<file path="src/rtl/push_button_conditioner.sv">
// Two-button conditioner: 2-flop sync, debounce FSM and press-edge detect per button,
// then arbitration so p1/p2 never fire together. Define PBC_LOCKOUT_EN to also block a press while the other button is held.
//
// state        | meaning
// IDLE         | released, debounced level 0
// PRESS_WAIT   | high seen, counting consecutive high samples
// PRESSED      | debounced level 1, press already strobed
// RELEASE_WAIT | low seen, counting consecutive low samples
module push_button_conditioner #(
    parameter int DEBOUNCE_CYCLES = 4,
    parameter int CNT_W           = 8
) (
    input  logic clk,
    input  logic rst,
    input  logic btn1_raw,
    input  logic btn2_raw,
    output logic p1,
    output logic p2,
    output logic btn1_level,
    output logic btn2_level,
    output logic conflict
);

    typedef enum logic [1:0] {
        IDLE         = 2'd0,
        PRESS_WAIT   = 2'd1,
        PRESSED      = 2'd2,
        RELEASE_WAIT = 2'd3
    } state_t;

    localparam logic [CNT_W-1:0] CNT_TC  = CNT_W'(DEBOUNCE_CYCLES - 1);
    localparam logic [CNT_W-1:0] CNT_ONE = CNT_W'(1);

    logic [1:0]       raw;
    logic [1:0]       sync1;
    logic [1:0]       sync2;
    logic [1:0]       level;
    logic [1:0]       ev;
    state_t           state [2];
    logic [CNT_W-1:0] cnt   [2];
    logic             block1;
    logic             block2;

    assign raw        = {btn2_raw, btn1_raw};
    assign btn1_level = level[0];
    assign btn2_level = level[1];

    // Press event is the PRESS_WAIT -> PRESSED transition condition.
    always_comb begin
        ev = '0;
        for (int i = 0; i < 2; i++) begin
            ev[i] = (state[i] == PRESS_WAIT) && sync2[i] && (cnt[i] == CNT_TC);
        end
    end

`ifdef PBC_LOCKOUT_EN
    assign block1 = ev[0] && (ev[1] || level[1]);
    assign block2 = ev[1] && (ev[0] || level[0]);
`else
    assign block1 = ev[0] && ev[1];
    assign block2 = ev[1] && ev[0];
`endif

    always_ff @(posedge clk) begin
        if (!rst) begin
            sync1    <= '0;
            sync2    <= '0;
            level    <= '0;
            p1       <= 1'b0;
            p2       <= 1'b0;
            conflict <= 1'b0;
            for (int i = 0; i < 2; i++) begin
                state[i] <= IDLE;
                cnt[i]   <= '0;
            end
        end else begin
            sync1    <= raw;
            sync2    <= sync1;
            p1       <= ev[0] && !block1;
            p2       <= ev[1] && !block2;
            conflict <= block1 || block2;
            for (int i = 0; i < 2; i++) begin
                case (state[i])
                    IDLE: begin
                        if (sync2[i]) begin
                            state[i] <= PRESS_WAIT;
                            cnt[i]   <= CNT_ONE;
                        end
                    end
                    PRESS_WAIT: begin
                        if (!sync2[i]) begin
                            state[i] <= IDLE;
                            cnt[i]   <= '0;
                        end else if (cnt[i] == CNT_TC) begin
                            state[i] <= PRESSED;
                            cnt[i]   <= '0;
                            level[i] <= 1'b1;
                        end else begin
                            cnt[i]   <= cnt[i] + CNT_ONE;
                        end
                    end
                    PRESSED: begin
                        if (!sync2[i]) begin
                            state[i] <= RELEASE_WAIT;
                            cnt[i]   <= CNT_ONE;
                        end
                    end
                    RELEASE_WAIT: begin
                        if (sync2[i]) begin
                            state[i] <= PRESSED;
                            cnt[i]   <= '0;
                        end else if (cnt[i] == CNT_TC) begin
                            state[i] <= IDLE;
                            cnt[i]   <= '0;
                            level[i] <= 1'b0;
                        end else begin
                            cnt[i]   <= cnt[i] + CNT_ONE;
                        end
                    end
                    default: begin
                        state[i] <= IDLE;
                        cnt[i]   <= '0;
                        level[i] <= 1'b0;
                    end
                endcase
            end
        end
    end

endmodule

</file>
<file path="config.mk">
export PLATFORM = ihp-sg13g2
export DESIGN_NAME = push_button_conditioner
export DESIGN_NICKNAME = d
export VERILOG_FILES = /design/src/rtl/push_button_conditioner.sv
export SDC_FILE = /design/constraint.sdc
export NUM_CORES = 1
export LEC_CHECK = 0
export BUFFER_PORTS_ARGS = -buffer_cell sg13g2_buf_4
export CAP_MARGIN = 20
export CORE_AREA = 30 30 106 109
export DETAILED_ROUTE_END_ITERATION = 10
export DIE_AREA = 0 0 136 139
export GPL_ROUTABILITY_DRIVEN = 0
export HOLD_SLACK_MARGIN = 0.06
export PLACE_DENSITY = 0.66
export SLEW_MARGIN = 15
export SYNTH_ARGS = -nofsm -noshare
export SYNTH_HDL_FRONTEND = slang
export SYNTH_SLANG_ARGS = --single-unit
</file>
<file path="constraint.sdc">
create_clock -name clk -period 1.15 [get_ports clk]
set_input_delay 0.115 -clock clk [delete_from_list [all_inputs] [get_ports clk]]
set_output_delay 0.115 -clock clk [all_outputs]
set_load 0.005 [all_outputs]
</file>
======== After elaboration in Yosys (flattened, before gate mapping) ========
Memory sizes are Yosys's and may differ from the RTL's.
Index checks and enable logic that the tools add are counted.
word-level totals
  output and inout port bits .............. 5
  logic and storage cells ................. 172
  memories ................................ 2
  flip-flop bits (word level) ............. 9
  bits in writable memories ............... 20
cells by class
  eq/ne operators ......................... 16
  bitwise logic cells ..................... 28
  add/sub/neg operators ................... 2
  reduce and logical (&&, ||, !) cells .... 14
  mux-type cells .......................... 103
memories
  memory  words  bits a word  rd ports  clocked after Yosys merged registers in  write ports  line  source
  cnt     2      8            2         0                                        2            40    logic [CNT_W-1:0] cnt [2];
  state   2      2            2         0                                        2            39    state_t state [2];
operator list
  kind                   count
  $mux W8                16
  $mux W1                73
  $or A1 B1 Y1           28
  $mux W2                12
  $add A8 B1 Y8 const B  2
  $eq A8 B2 Y1 const B   2
  $ne A2 B2 Y1 const B   6
  $reduce_and A5 Y1      2
  $eq A2 B2 Y1 const B   4
  $logic_and A1 B1 Y1    7
  $eq A2 B1 Y1 const B   2
  $logic_not A2 Y1       2
  $ne A2 B1 Y1 const B   2
  $pmux W1 S2            2
  $reduce_bool A2 Y1     2
  $logic_not A1 Y1       1

======== Depth between registers and ports, before layout ========
Gate-level depths: netlist of the first run.
  depth after elaboration ................. 12
  gate-level depth with buffers ........... 6
  gate-level depth less buffers ........... 4

======== Least setup slack after synthesis of the first run ========
Ideal clock, no wire load.
  path type ............................... register -> register
  start ................................... mem state[0][1] in the netlist's numbering
  end ..................................... mem cnt[0][3]
  stages on the path, launching flop included .. 6
  clock period less this slack ............ 1.003 ns
  arrival ................................. 0.875 ns
  required time ........................... 1.022 ns
  slack ................................... 0.147 ns
  buffers on the path ..................... 1
  cells stage by stage .................... dfrbpq_1 -> xor2_1 -> and3_2 -> buf_8 -> nand4_1 -> a22oi_1
RTL lines
  what                line
  start: declaration  39
  end: declaration    40

==> results summary, run 1 <==
The critical path's top delay family is simple AND/OR/NAND/NOR gates. The largest fanout on the critical path came out at 7. The transition time of the tightest slew-check pin came out at ~0.26 ns.

The worst reg-to-reg path cell count came out at 5. Input and output buffers added on the ports amount to 8. The global-route wire length before repair came out at roughly 7.5 mm.

The fraction of the yosys area taken by sequential cells came out at 50.65%. The hold violation count in the final report came out at 0. The startpoint identified for the worst register-to-register timing path is cnt[1][4]. The number of clock buffers added by TritonCTS is 9.

The area added between synthesis and finish came out at 19.40%. The count of boundary I/O pins came out at 9. After detailed routing, the wire length on Metal2 is 2.666 mm. Among all stages on the critical path, the largest delay is contributed by nor4_1. The finished layout cell area came out at 3349 um^2. The total number of yosys warnings came out at 1. Across the routed clock network, the largest skew measured is just under 0.006 ns. The standard cell core area came out at 5697 um^2. The max-fanout violation count came out at 0. The Metal3 routed wirelength came out at about 1.7 mm. The maximum vdd drop is 3853 uV. The number of nets in the layout is 231. The kind of start point of the critical path is a flop.

The largest stage delay on the critical path came out at 0.25 ns. The TritonCTS clock tree is done. The netlist area before placement is 2805 um^2.

The standard cell area after detailed placement came out at 3144 um^2. The routed length on Metal4 is 185 um. The worst setup path is captured at a flop. The endpoint identified for the worst register-to-register timing path is p2. The floorplan die width is between 100 and 150 um. The first-iteration detailed-routing DRC count came out at 88. The time the worst path needs with I/O delays and setup is roughly 1.1 ns. In this run the top signal layer used is Metal5. The post-route DRC violation count came out at 0. The relative slew slack came out at 89.69%. The number of unique standard cell types used by synthesis is 31. Setup repair after global routing left no endpoint under its margin. The antenna cell count came out at 0. Clock-pin slew was measured on the worst setup and hold paths at 0.04 ns.

The insertion delay of the later-clocked pin in the worst-skew pair came out at 0.22 ns. The starting density of the core came out at 49.24%. The tree is rooted in a buf_4. The setup total negative slack came out at 0 ns. The final number of setup-violating endpoints came out at 0. The required time at the worst-slack endpoint came out at 1.25 ns.

Synthesis inferred 29 register bits. The global-route total usage across every layer came out at 3.594%. The total routed wirelength came out at 4.524 mm. Dividing total power by cell area gives a power density of slightly above 600 nW/um^2. The utilization after layout is a little under 60%.

The detailed-router iteration count before antenna repair came out at 4. The flow ran to the end, and the final reports show no timing, DRC or antenna violations. The per-cell routed wire length is roughly 20 um. The post-route worst hold slack is 0.1718 ns. The number of placement rows came out at 20. The share of the clock period used by the worst path after layout came out at between 90% and 100%. The flow inserted 0 tap cells. The number of max-slew violations in the final report was 0. The min-delay analysis places its worst path in the category input port to flop. Static timing analysis puts the maximum clock frequency at 929.7 MHz. The number of antenna violations at the first check in global routing is 0. The count of vias placed by the detailed router is ~1.3k. The number of max-capacitance violations reported came out at 0. The setup slack of the most critical reg-to-reg path is between 0.07 and 0.08 ns. The number of sinks handled by clock tree synthesis came out at 29.

The CTS H-tree depth came out at 3. Detailed placement ended at an HPWL of 3.480 mm. Using the TritonRoute via totals, the vias-per-cell ratio works out to 5.886. The fraction of layout instances using a drive strength above 1 came out at approximately a tenth.

Traced cell by cell, the critical path runs through nor4_1 -> nand3b_1 -> buf_4 -> nor2_1 -> and3_1. The global route total overflow came out at 0. The worst path buffer plus inverter count came out at 1. The worst setup path is of the flop to flop kind.

Entering global routing, the biggest net connects 9 pins. The post-synthesis average cell area is 16.50 um^2. Among all flip-flop cells after synthesis, the most frequent one is dfrbpq_1. The count of cells along the worst hold path came out at 3. The remaining antenna violation count after routing came out at 0. The worst hold path begins at rst.

The die covers 18900 um^2. The largest buffer count on any clock path is 2. Summed over all cells, the static leakage comes to 161.2 nW. The number of global-route vias before repair is 1294. The number of cells produced by synthesis came out at 170. The die extent in y is 139 um. Data on the critical path arrives at its endpoint at 1.18 ns. For hold timing, the worst endpoint is sync1[1].
[cell families after synthesis]
logic type	Yosys count	synth area share, %
AOI/OAI and AO/OA	26	8.982
xor gates and xnor gates	7	3.623
buffers and inverters	20	5.369
DFF	29	50.65
muxes	2	1.294
other	1	0.2588
and+or+nand+nor	85	29.82
[report_power, final]
| part | switching, mW | total, mW | internal (mW) |
|---|---|---|---|
| Sequential | 0.0170 | 1.41 | 1.40 |
| Clock | 0.242 | 0.535 | 0.293 |
| Combinational | 0.0500 | 0.0920 | 0.0420 |
[how the worst max path moves through the flow]
stage	depth (start not counted)	endpoint	from
3_3_place_gp	4	conflict	cnt[0][2]
6_report	5	p2	cnt[1][4]
3_5_place_dp	4	p2	cnt[1][4]
4_1_cts	4	p2	cnt[1][4]
5_1_grt	5	p2	cnt[1][4]
2_1_floorplan	5	cnt[0][3]	state[0][1]
[cell usage in the layout (no fill, tap or decap), drive strengths merged, types with 6 or more instances in the layout]
cell type and n:
nor2 8, xor2 6, nand3 17, nand4 6, o21ai 6, inv 17, a21oi 12, and2 13
buf 31, dfrbpq 29, nand2 9, tiehi 29, a22oi 7
[layer usage]
layer   global-route usage [%]  up-vias
Metal1                       -      701
Metal2                   9.511      593
Metal3                   5.262       46
Metal4                       0        2
Metal5                       0        -
[stage by stage]
| stage | instances | setup WS [ns] | power, mW |
|---|---|---|---|
| 6_report | 228 | 0.07440 | 2.042 |
| 5_1_grt | 228 | 0.000007883 | 2.122 |
| 4_1_cts | 227 | 0.02524 | 2.059 |
| 3_5_place_dp | 213 | 0.1059 | 1.513 |
| 3_3_place_gp | 213 | 0.1346 | 1.509 |
| 2_1_floorplan | 198 | 0.1471 | 1.479 |
[synthesized netlist by cell type (2+ instances only)]
master / n / area, um^2
a22oi_1: 7 / 75.94
nand4_1: 6 / 65.32
inv_1: 14 / 76.20
buf_1: 3 / 21.77
buf_4: 2 / 29.03
nor3_1: 3 / 27.22
nor4_1: 2 / 21.77
xor2_1: 6 / 87.09
nand2b_1: 4 / 36.29
and4_1: 4 / 58.06
nor2b_1: 3 / 27.22
o21ai_1: 6 / 54.43
nand3b_1: 4 / 50.80
and2_1: 13 / 117.9
a21oi_1: 12 / 108.9
and3_1: 3 / 38.10
dfrbpq_1: 29 / 1421
mux2_1: 2 / 36.29
or2_1: 4 / 36.29
nor2_1: 8 / 58.06
nand2_1: 9 / 65.32
nand3_1: 17 / 154.2
[timing repair]
| action | CTS | global route |
|---|---|---|
| endpoints found under the setup margin | 0 | 7 |
| resized for setup | 0 | 1 |
| hold endpoints to repair | 2 | 0 |
| setup buffers | 0 | 1 |
| hold buffers | 2 | 0 |
[worst min-delay path: stages]
cell    delay (ns)
buf_4         0.08
buf_1         0.09
and2_1        0.07
[flip-flops by register name, indices dropped and copies added (netlist names)]
signal	count
sync2	2
conflict	1
cnt	16
state	4
sync1	2
p1	1
p2	1
level	2
[cell type report]
class                      count  area [um^2]
tie                           29        210.5
clock buffer                   9        130.6
clock inverter                 3        16.33
sequential                    29         1421
inverter                      14        76.20
multi-input combinational    120         1237
fill                         302         2348
timing repair buffer          24        257.6
No activity file was read; power rests on OpenSTA's default activity.
==> run 2, diff against run 1 <==
clock period = 1.25 ns   (was 1.15 ns; I/O delays follow)
==> results summary, run 2 (same netlist as run 1, synthesis figures left out) <==
The starting density of the core is 49.24% (unchanged). The data arrival time of the worst path came out at 1.18 ns (about the same). The type of the worst min-delay path is input port to flop.

The global-route wire length before repair is 7.509 mm (+0.28%). The count of vias placed by the detailed router came to 1278 (-4.8%). The area of the die is 18900 um^2 (unchanged). The count of input and output buffers is 8 (unchanged). The antenna cell count is 0 (unchanged). The first-iteration detailed-routing DRC count was 57 (-35%). The post-CTS setup repair buffer count was 0 (unchanged). The per-cell routed wire length came out at 20.24 um (+2.0%).

The transition time of the tightest slew-check pin is 0.2708 ns (+0.01236 ns). The placed wire-length estimate after detailed placement came out at 3.405 mm (-2.2%). The standard cell core area came to 5697 um^2 (unchanged).

The number of placement rows came out at 20 (unchanged). The global route total overflow is 0 (unchanged). The global-route total usage across every layer is 3.573% (-0.021 points).

The area added between synthesis and finish is 16.95%. STA classifies the critical path endpoint as a flop. The total clock buffers created by CTS came out at 9 (unchanged).

The routed via count divided by cell count is 5.783 (-1.8%). The remaining antenna violation count after routing came out at 0 (unchanged). The run finished with clean final reports. The number of antenna violations at the first check in global routing is 0 (unchanged). The number of placed instances with taps included is 207 (-2.8%). Setup repair after global routing left no endpoint under its margin. The standard cell area after detailed placement is 3101 um^2 (-1.4%). The count of boundary I/O pins is 9 (unchanged). The time the worst path needs with I/O delays and setup is 1.097 ns (+0.02115 ns). The post-CTS clock slew at the launch and capture registers of the worst setup and hold paths came out at 0.04 ns (about the same). The signal on the critical path passes through nor4_1 -> and4_1 -> nand3_1 -> nor3_1. The hold violation count in the final report is 0 (unchanged).

The worst setup path is of the flop to flop kind. The die extent in y was 139 um (unchanged). The largest buffer count on any clock path came out at 2 (unchanged). Among all stages on the critical path, the largest delay is contributed by nor4_1.

The ratio of total power to cell area came to 570.4 nW/um^2 (-6.4%). The number of sinks handled by clock tree synthesis came to 29 (unchanged). The number of well taps is 0 (unchanged). The insertion delay of the later-clocked pin in the worst-skew pair came to 0.22 ns (about the same). The number of max-capacitance violations reported came out at 0 (unchanged). The fraction of layout instances using a drive strength above 1 is 9.502% (-0.59 points). The number of flip-flops in the largest register is 16 (unchanged). The CTS H-tree depth came out at 3 (unchanged). The required time at the worst-slack endpoint is 1.34 ns (+0.09 ns).

The fill cell instance count of the final layout came out at 317 (+5.0%). The largest registers in the layout are cnt (16), state (4). The routing usage on Metal4 is 0.1423% (+0.14 points). The max-fanout violation count is 0 (unchanged). The worst-case clock skew came out at 0.003606 ns (-0.002279 ns). The finished layout cell area came out at 3280 um^2 (-2.1%). The largest fanout on the critical path is 6 (-1). The highest attainable clock frequency is 911.8 MHz (-1.9%). The overall power of the completed layout is 1.871 mW (-8.4%). The largest net degree at the start of global routing came out at 9 (unchanged). STA classifies the critical path startpoint as a flop.

The relative slew slack came to 89.20% (-0.49 points). The number of global-route vias before repair came out at 1257 (-2.9%). The routed length on Metal4 is 164 um (-11%).

The Metal2 layer wirelength in the final routing is 2.645 mm (-0.79%). The final number of setup-violating endpoints came to 0 (unchanged). The number of nets in the layout is 224 (-3.0%). TritonCTS built the clock tree. The post-cts resize count came out at 0 (unchanged).

The maximum vdd drop is 3361 uV (-13%). The share of the clock period used by the worst path after layout is 87.74% (-5.8 points). The post-route worst hold slack came out at 0.2265 ns (+0.05471 ns). The Metal3 routed wirelength came out at 1.662 mm (-0.18%). The setup total negative slack came to 0 ns (unchanged). The library cells used most frequently in the layout, excluding fill and tap cells, are dfrbpq_1, tiehi, inv_1, nand3_1, buf_4. The total routed wirelength is 4.472 mm (-1.1%). The cts-stage hold buffer count came out at 2 (unchanged). The number of max-slew violations in the final report is 0 (unchanged). The fraction of Metal2 tracks used by global routing came to 9.749% (+0.24 points). The Metal3 track demand over resource in global routing is 4.878% (-0.38 points). The tree is rooted in a buf_4. The post-route DRC violation count is 0 (unchanged). The detailed-router iteration count before antenna repair came out at 4 (unchanged). More flip-flops sit in one register than any other, and that register is cnt.

The total leakage power is 163.7 nW (+1.5%). In this run the most used layer during global routing was Metal2. The final standard cell count with taps included and fillers excluded came out at 221 (-3.1%). The floorplan die width came out at 136 um (unchanged). The largest stage delay on the critical path came out at 0.28 ns (+0.03 ns).
## run 2: changes by cell type in the layout (fill, tap and decap cells not counted), sizes merged
cell,delta
buf,-7
## run 2: stage by stage
stage	setup slack [ns]	util, %
after CTS	0.1446	57.58
after floorplan	0.2471	-
after global placement	0.1372	54.43
after global routing	0.02353	57.58
final	0.1532	57.58
after detailed placement	0.1036	54.43
## run 2: final cells by class
class	instances	area (um^2)	area share [%]
inverters	14	76.20	2.323
repair buffers	17	199.6	6.084
tie cells	29	210.5	6.416
clock inverters	3	16.33	0.4978
flip-flops and latches	29	1421	43.31
multi-input cells	120	1227	37.39
clock buffers	9	130.6	3.982
## run 2: final timing paths
path                                 from  depth (start not counted)  slack, ns         to
worst min-delay path                  rst                          4       0.23  cnt[1][5]
worst max register to register  cnt[0][2]                          4       0.15   conflict
worst min register to register   sync1[0]                          1       0.27   sync2[0]
worst max-delay path            cnt[0][2]                          4       0.15   conflict
## run 2: metal layers
metal	up-vias	part of all wire, %
Metal5	-	0
Metal4	0	3.7
Metal3	39	37
Metal2	550	59
Metal1	689	-
## run 2: power breakdown
part	switching, mW	internal (mW)
Sequential	0.0158	1.29
Clock	0.219	0.269
Combinational	0.0444	0.0356
Total	0.280	1.59
## run 2: worst max-delay path, delay by kind of cell (launching register included)
| family | cells | cell delay, ns |
|---|---|---|
| flip-flops | 1 | 0.22 |
| AND/OR/NAND/NOR | 4 | 0.75 |
==> run 3, diff against run 2 <==
CAP_MARGIN = 15   (was 20)
CORE_AREA = 30 30 94 122   (was 30 30 106 109)
DIE_AREA = 0 0 124 152   (was 0 0 136 139)
PLACE_DENSITY = 0.67   (was 0.66)
==> results summary, run 3 (same netlist as run 1, synthesis figures left out) <==
The required time at the worst-slack endpoint came out at 1.34 ns (about the same). The area of the die is 18850 um^2 (-0.30%). The hold violation count in the final report is 0 (unchanged).

The worst setup path is captured at a flop. The post-cts resize count is 0 (unchanged). The die extent in y came out at 152 um (+9.4%). The ratio of total power to cell area is 573.4 nW/um^2 (+0.54%).

More flip-flops sit in one register than any other, and that register is cnt. The global-route total usage across every layer came out at 3.596% (+0.023 points). The number of placement rows came out at 24 (+20%).

The remaining antenna violation count after routing came out at 0 (unchanged). The routed via count divided by cell count came out at 5.909 (+2.2%). The number of antenna violations at the first check in global routing came out at 0 (unchanged). The post-route worst hold slack came out at 0.08010 ns (-0.1464 ns). The time the worst path needs with I/O delays and setup is 1.098 ns (+0.0009560 ns).

The relative slew slack is 89.77% (+0.58 points). The number of max-slew violations in the final report is 0 (unchanged). The total clock buffers created by CTS came out at 9 (unchanged). The highest attainable clock frequency was 911.0 MHz (about the same). The largest registers in the layout are cnt (16), state (4). The largest fanout on the critical path is 7 (+1). The maximum vdd drop was 3973 uV (+18%). The placed wire-length estimate after detailed placement came out at 3.555 mm (+4.4%).

The global route total overflow was 0 (unchanged). The first-iteration detailed-routing DRC count is 122 (+110%). The final standard cell count with taps included and fillers excluded was 220 (-0.45%). The number of max-capacitance violations reported came to 0 (unchanged). The count of boundary I/O pins came out at 9 (unchanged).

The uppermost signal routing layer after detailed routing is Metal4. The run finished with clean final reports. The top cell types in the final layout, fill and taps aside, are dfrbpq_1, tiehi, inv_1, nand3_1, buf_4. The share of the clock period used by the worst path after layout came to 87.82% (about the same). The total routed wirelength came out at 4.524 mm (+1.2%). The final number of setup-violating endpoints is 0 (unchanged).

The number of flip-flops in the largest register came out at 16 (unchanged). The number of well taps was 0 (unchanged). The worst-case clock skew is 0.003924 ns (+0.0003176 ns). Setup repair after global routing left no endpoint under its margin.

The number of global-route vias before repair is 1323 (+5.3%). The antenna cell count came to 0 (unchanged). The floorplan die width came out at 124 um (-8.8%). The type of the worst min-delay path is input port to flop. The largest net degree at the start of global routing was 9 (unchanged). The per-cell routed wire length came out at 20.56 um (+1.6%). The insertion delay of the later-clocked pin in the worst-skew pair was 0.22 ns (about the same). The Metal2 layer wirelength in the final routing came out at 2.630 mm (-0.57%). The standard cell core area is 5748 um^2 (+0.89%). The fraction of layout instances using a drive strength above 1 came to 9.545% (+0.043 points). The setup slack at placement came out at 0.1607 ns (+0.05708 ns). The global-route wire length before repair is 7.488 mm (-0.28%). The fill cell instance count of the final layout came out at 324 (+2.2%). The post-route DRC violation count came out at 0 (unchanged).

The total leakage power was 166.7 nW (+1.9%). The routed length on Metal4 is 213 um (+30%). The setup total negative slack came out at 0 ns (unchanged). The setup slack of the most critical reg-to-reg path came to 0.15 ns (about the same). The detailed-router iteration count before antenna repair is 4 (unchanged). The area added between synthesis and finish is 16.69%. The count of input and output buffers came out at 8 (unchanged).

The max-fanout violation count is 0 (unchanged). The kind of start point of the critical path is a flop. The setup slack of the critical path after layout is 0.1523 ns (-0.0009560 ns). CTS placed an instance of buf_4 at the clock tree root. The post-CTS clock slew at the launch and capture registers of the worst setup and hold paths was 0.04 ns (about the same). By startpoint and endpoint, the worst setup path is classified as flop to flop.

The number of sinks handled by clock tree synthesis came to 29 (unchanged). The data arrival time of the worst path is 1.19 ns (about the same). The largest buffer count on any clock path came out at 2 (unchanged).

The Metal3 routed wirelength came out at 1.680 mm (+1.1%). The CTS H-tree depth was 3 (unchanged). The starting density of the core was 48.80% (-0.44 points). The count of vias placed by the detailed router came to 1300 (+1.7%).

TritonCTS built the clock tree. The number of nets in the layout came out at 223 (-0.45%). The number of placed instances with taps included is 206 (-0.48%). The transition time of the tightest slew-check pin is 0.2564 ns (-0.01446 ns).
-- run 3: worst max-delay path, cell delays in order (launching register included) --
cell and delay [ns]:
dfrbpq_1 0.23, or4_1 0.24, nor4_2 0.22, mux2_1 0.21
a21oi_1 0.07
-- run 3: cell type report --
type / count / area, um^2 / share of cell area, %
Clock buffer: 9 / 130.6 / 3.991
Clock inverter: 3 / 16.33 / 0.4989
Inverter: 14 / 76.20 / 2.328
Multi-Input combinational cell: 120 / 1227 / 37.47
Sequential cell: 29 / 1421 / 43.40
Tie cell: 29 / 210.5 / 6.430
Timing Repair Buffer: 16 / 192.3 / 5.876
-- run 3: timing repair --
item	in CTS	in global routing
setup buffers	0	0
hold buffers	2	0
hold endpoints to repair	2	0
-- run 3: report_power, final --
group	switching, mW	total [mW]	internal, mW
Clock	0.224	0.494	0.269
Sequential	0.0161	1.30	1.29
Combinational	0.0453	0.0809	0.0356
Total	0.286	1.88	1.59
-- run 3: through the flow --
stage               util [%]  power [mW]  cell area [um^2]
global route           56.94       1.948              3273
detailed placement     53.82       1.391              3094
global placement       53.82       1.387              3094
CTS                    56.94       1.893              3273
floorplan                  -       1.361              3008
finish                 56.94       1.877              3273
-- run 3: path summary, 6_finish.rpt --
path / from / endpoint / depth (start not counted)
worst min-delay path: rst / sync2[1] / 2
worst max register to register: cnt[1][4] / level[1] / 4
worst min register to register: sync1[1] / sync2[1] / 1
worst max-delay path: cnt[1][4] / level[1] / 4
-- run 3: per-layer routing --
metal,global-route usage (%),up-vias
Metal1,-,689
Metal2,9.767,572
Metal3,4.939,39
Metal4,0.2646,0
Metal5,0,-
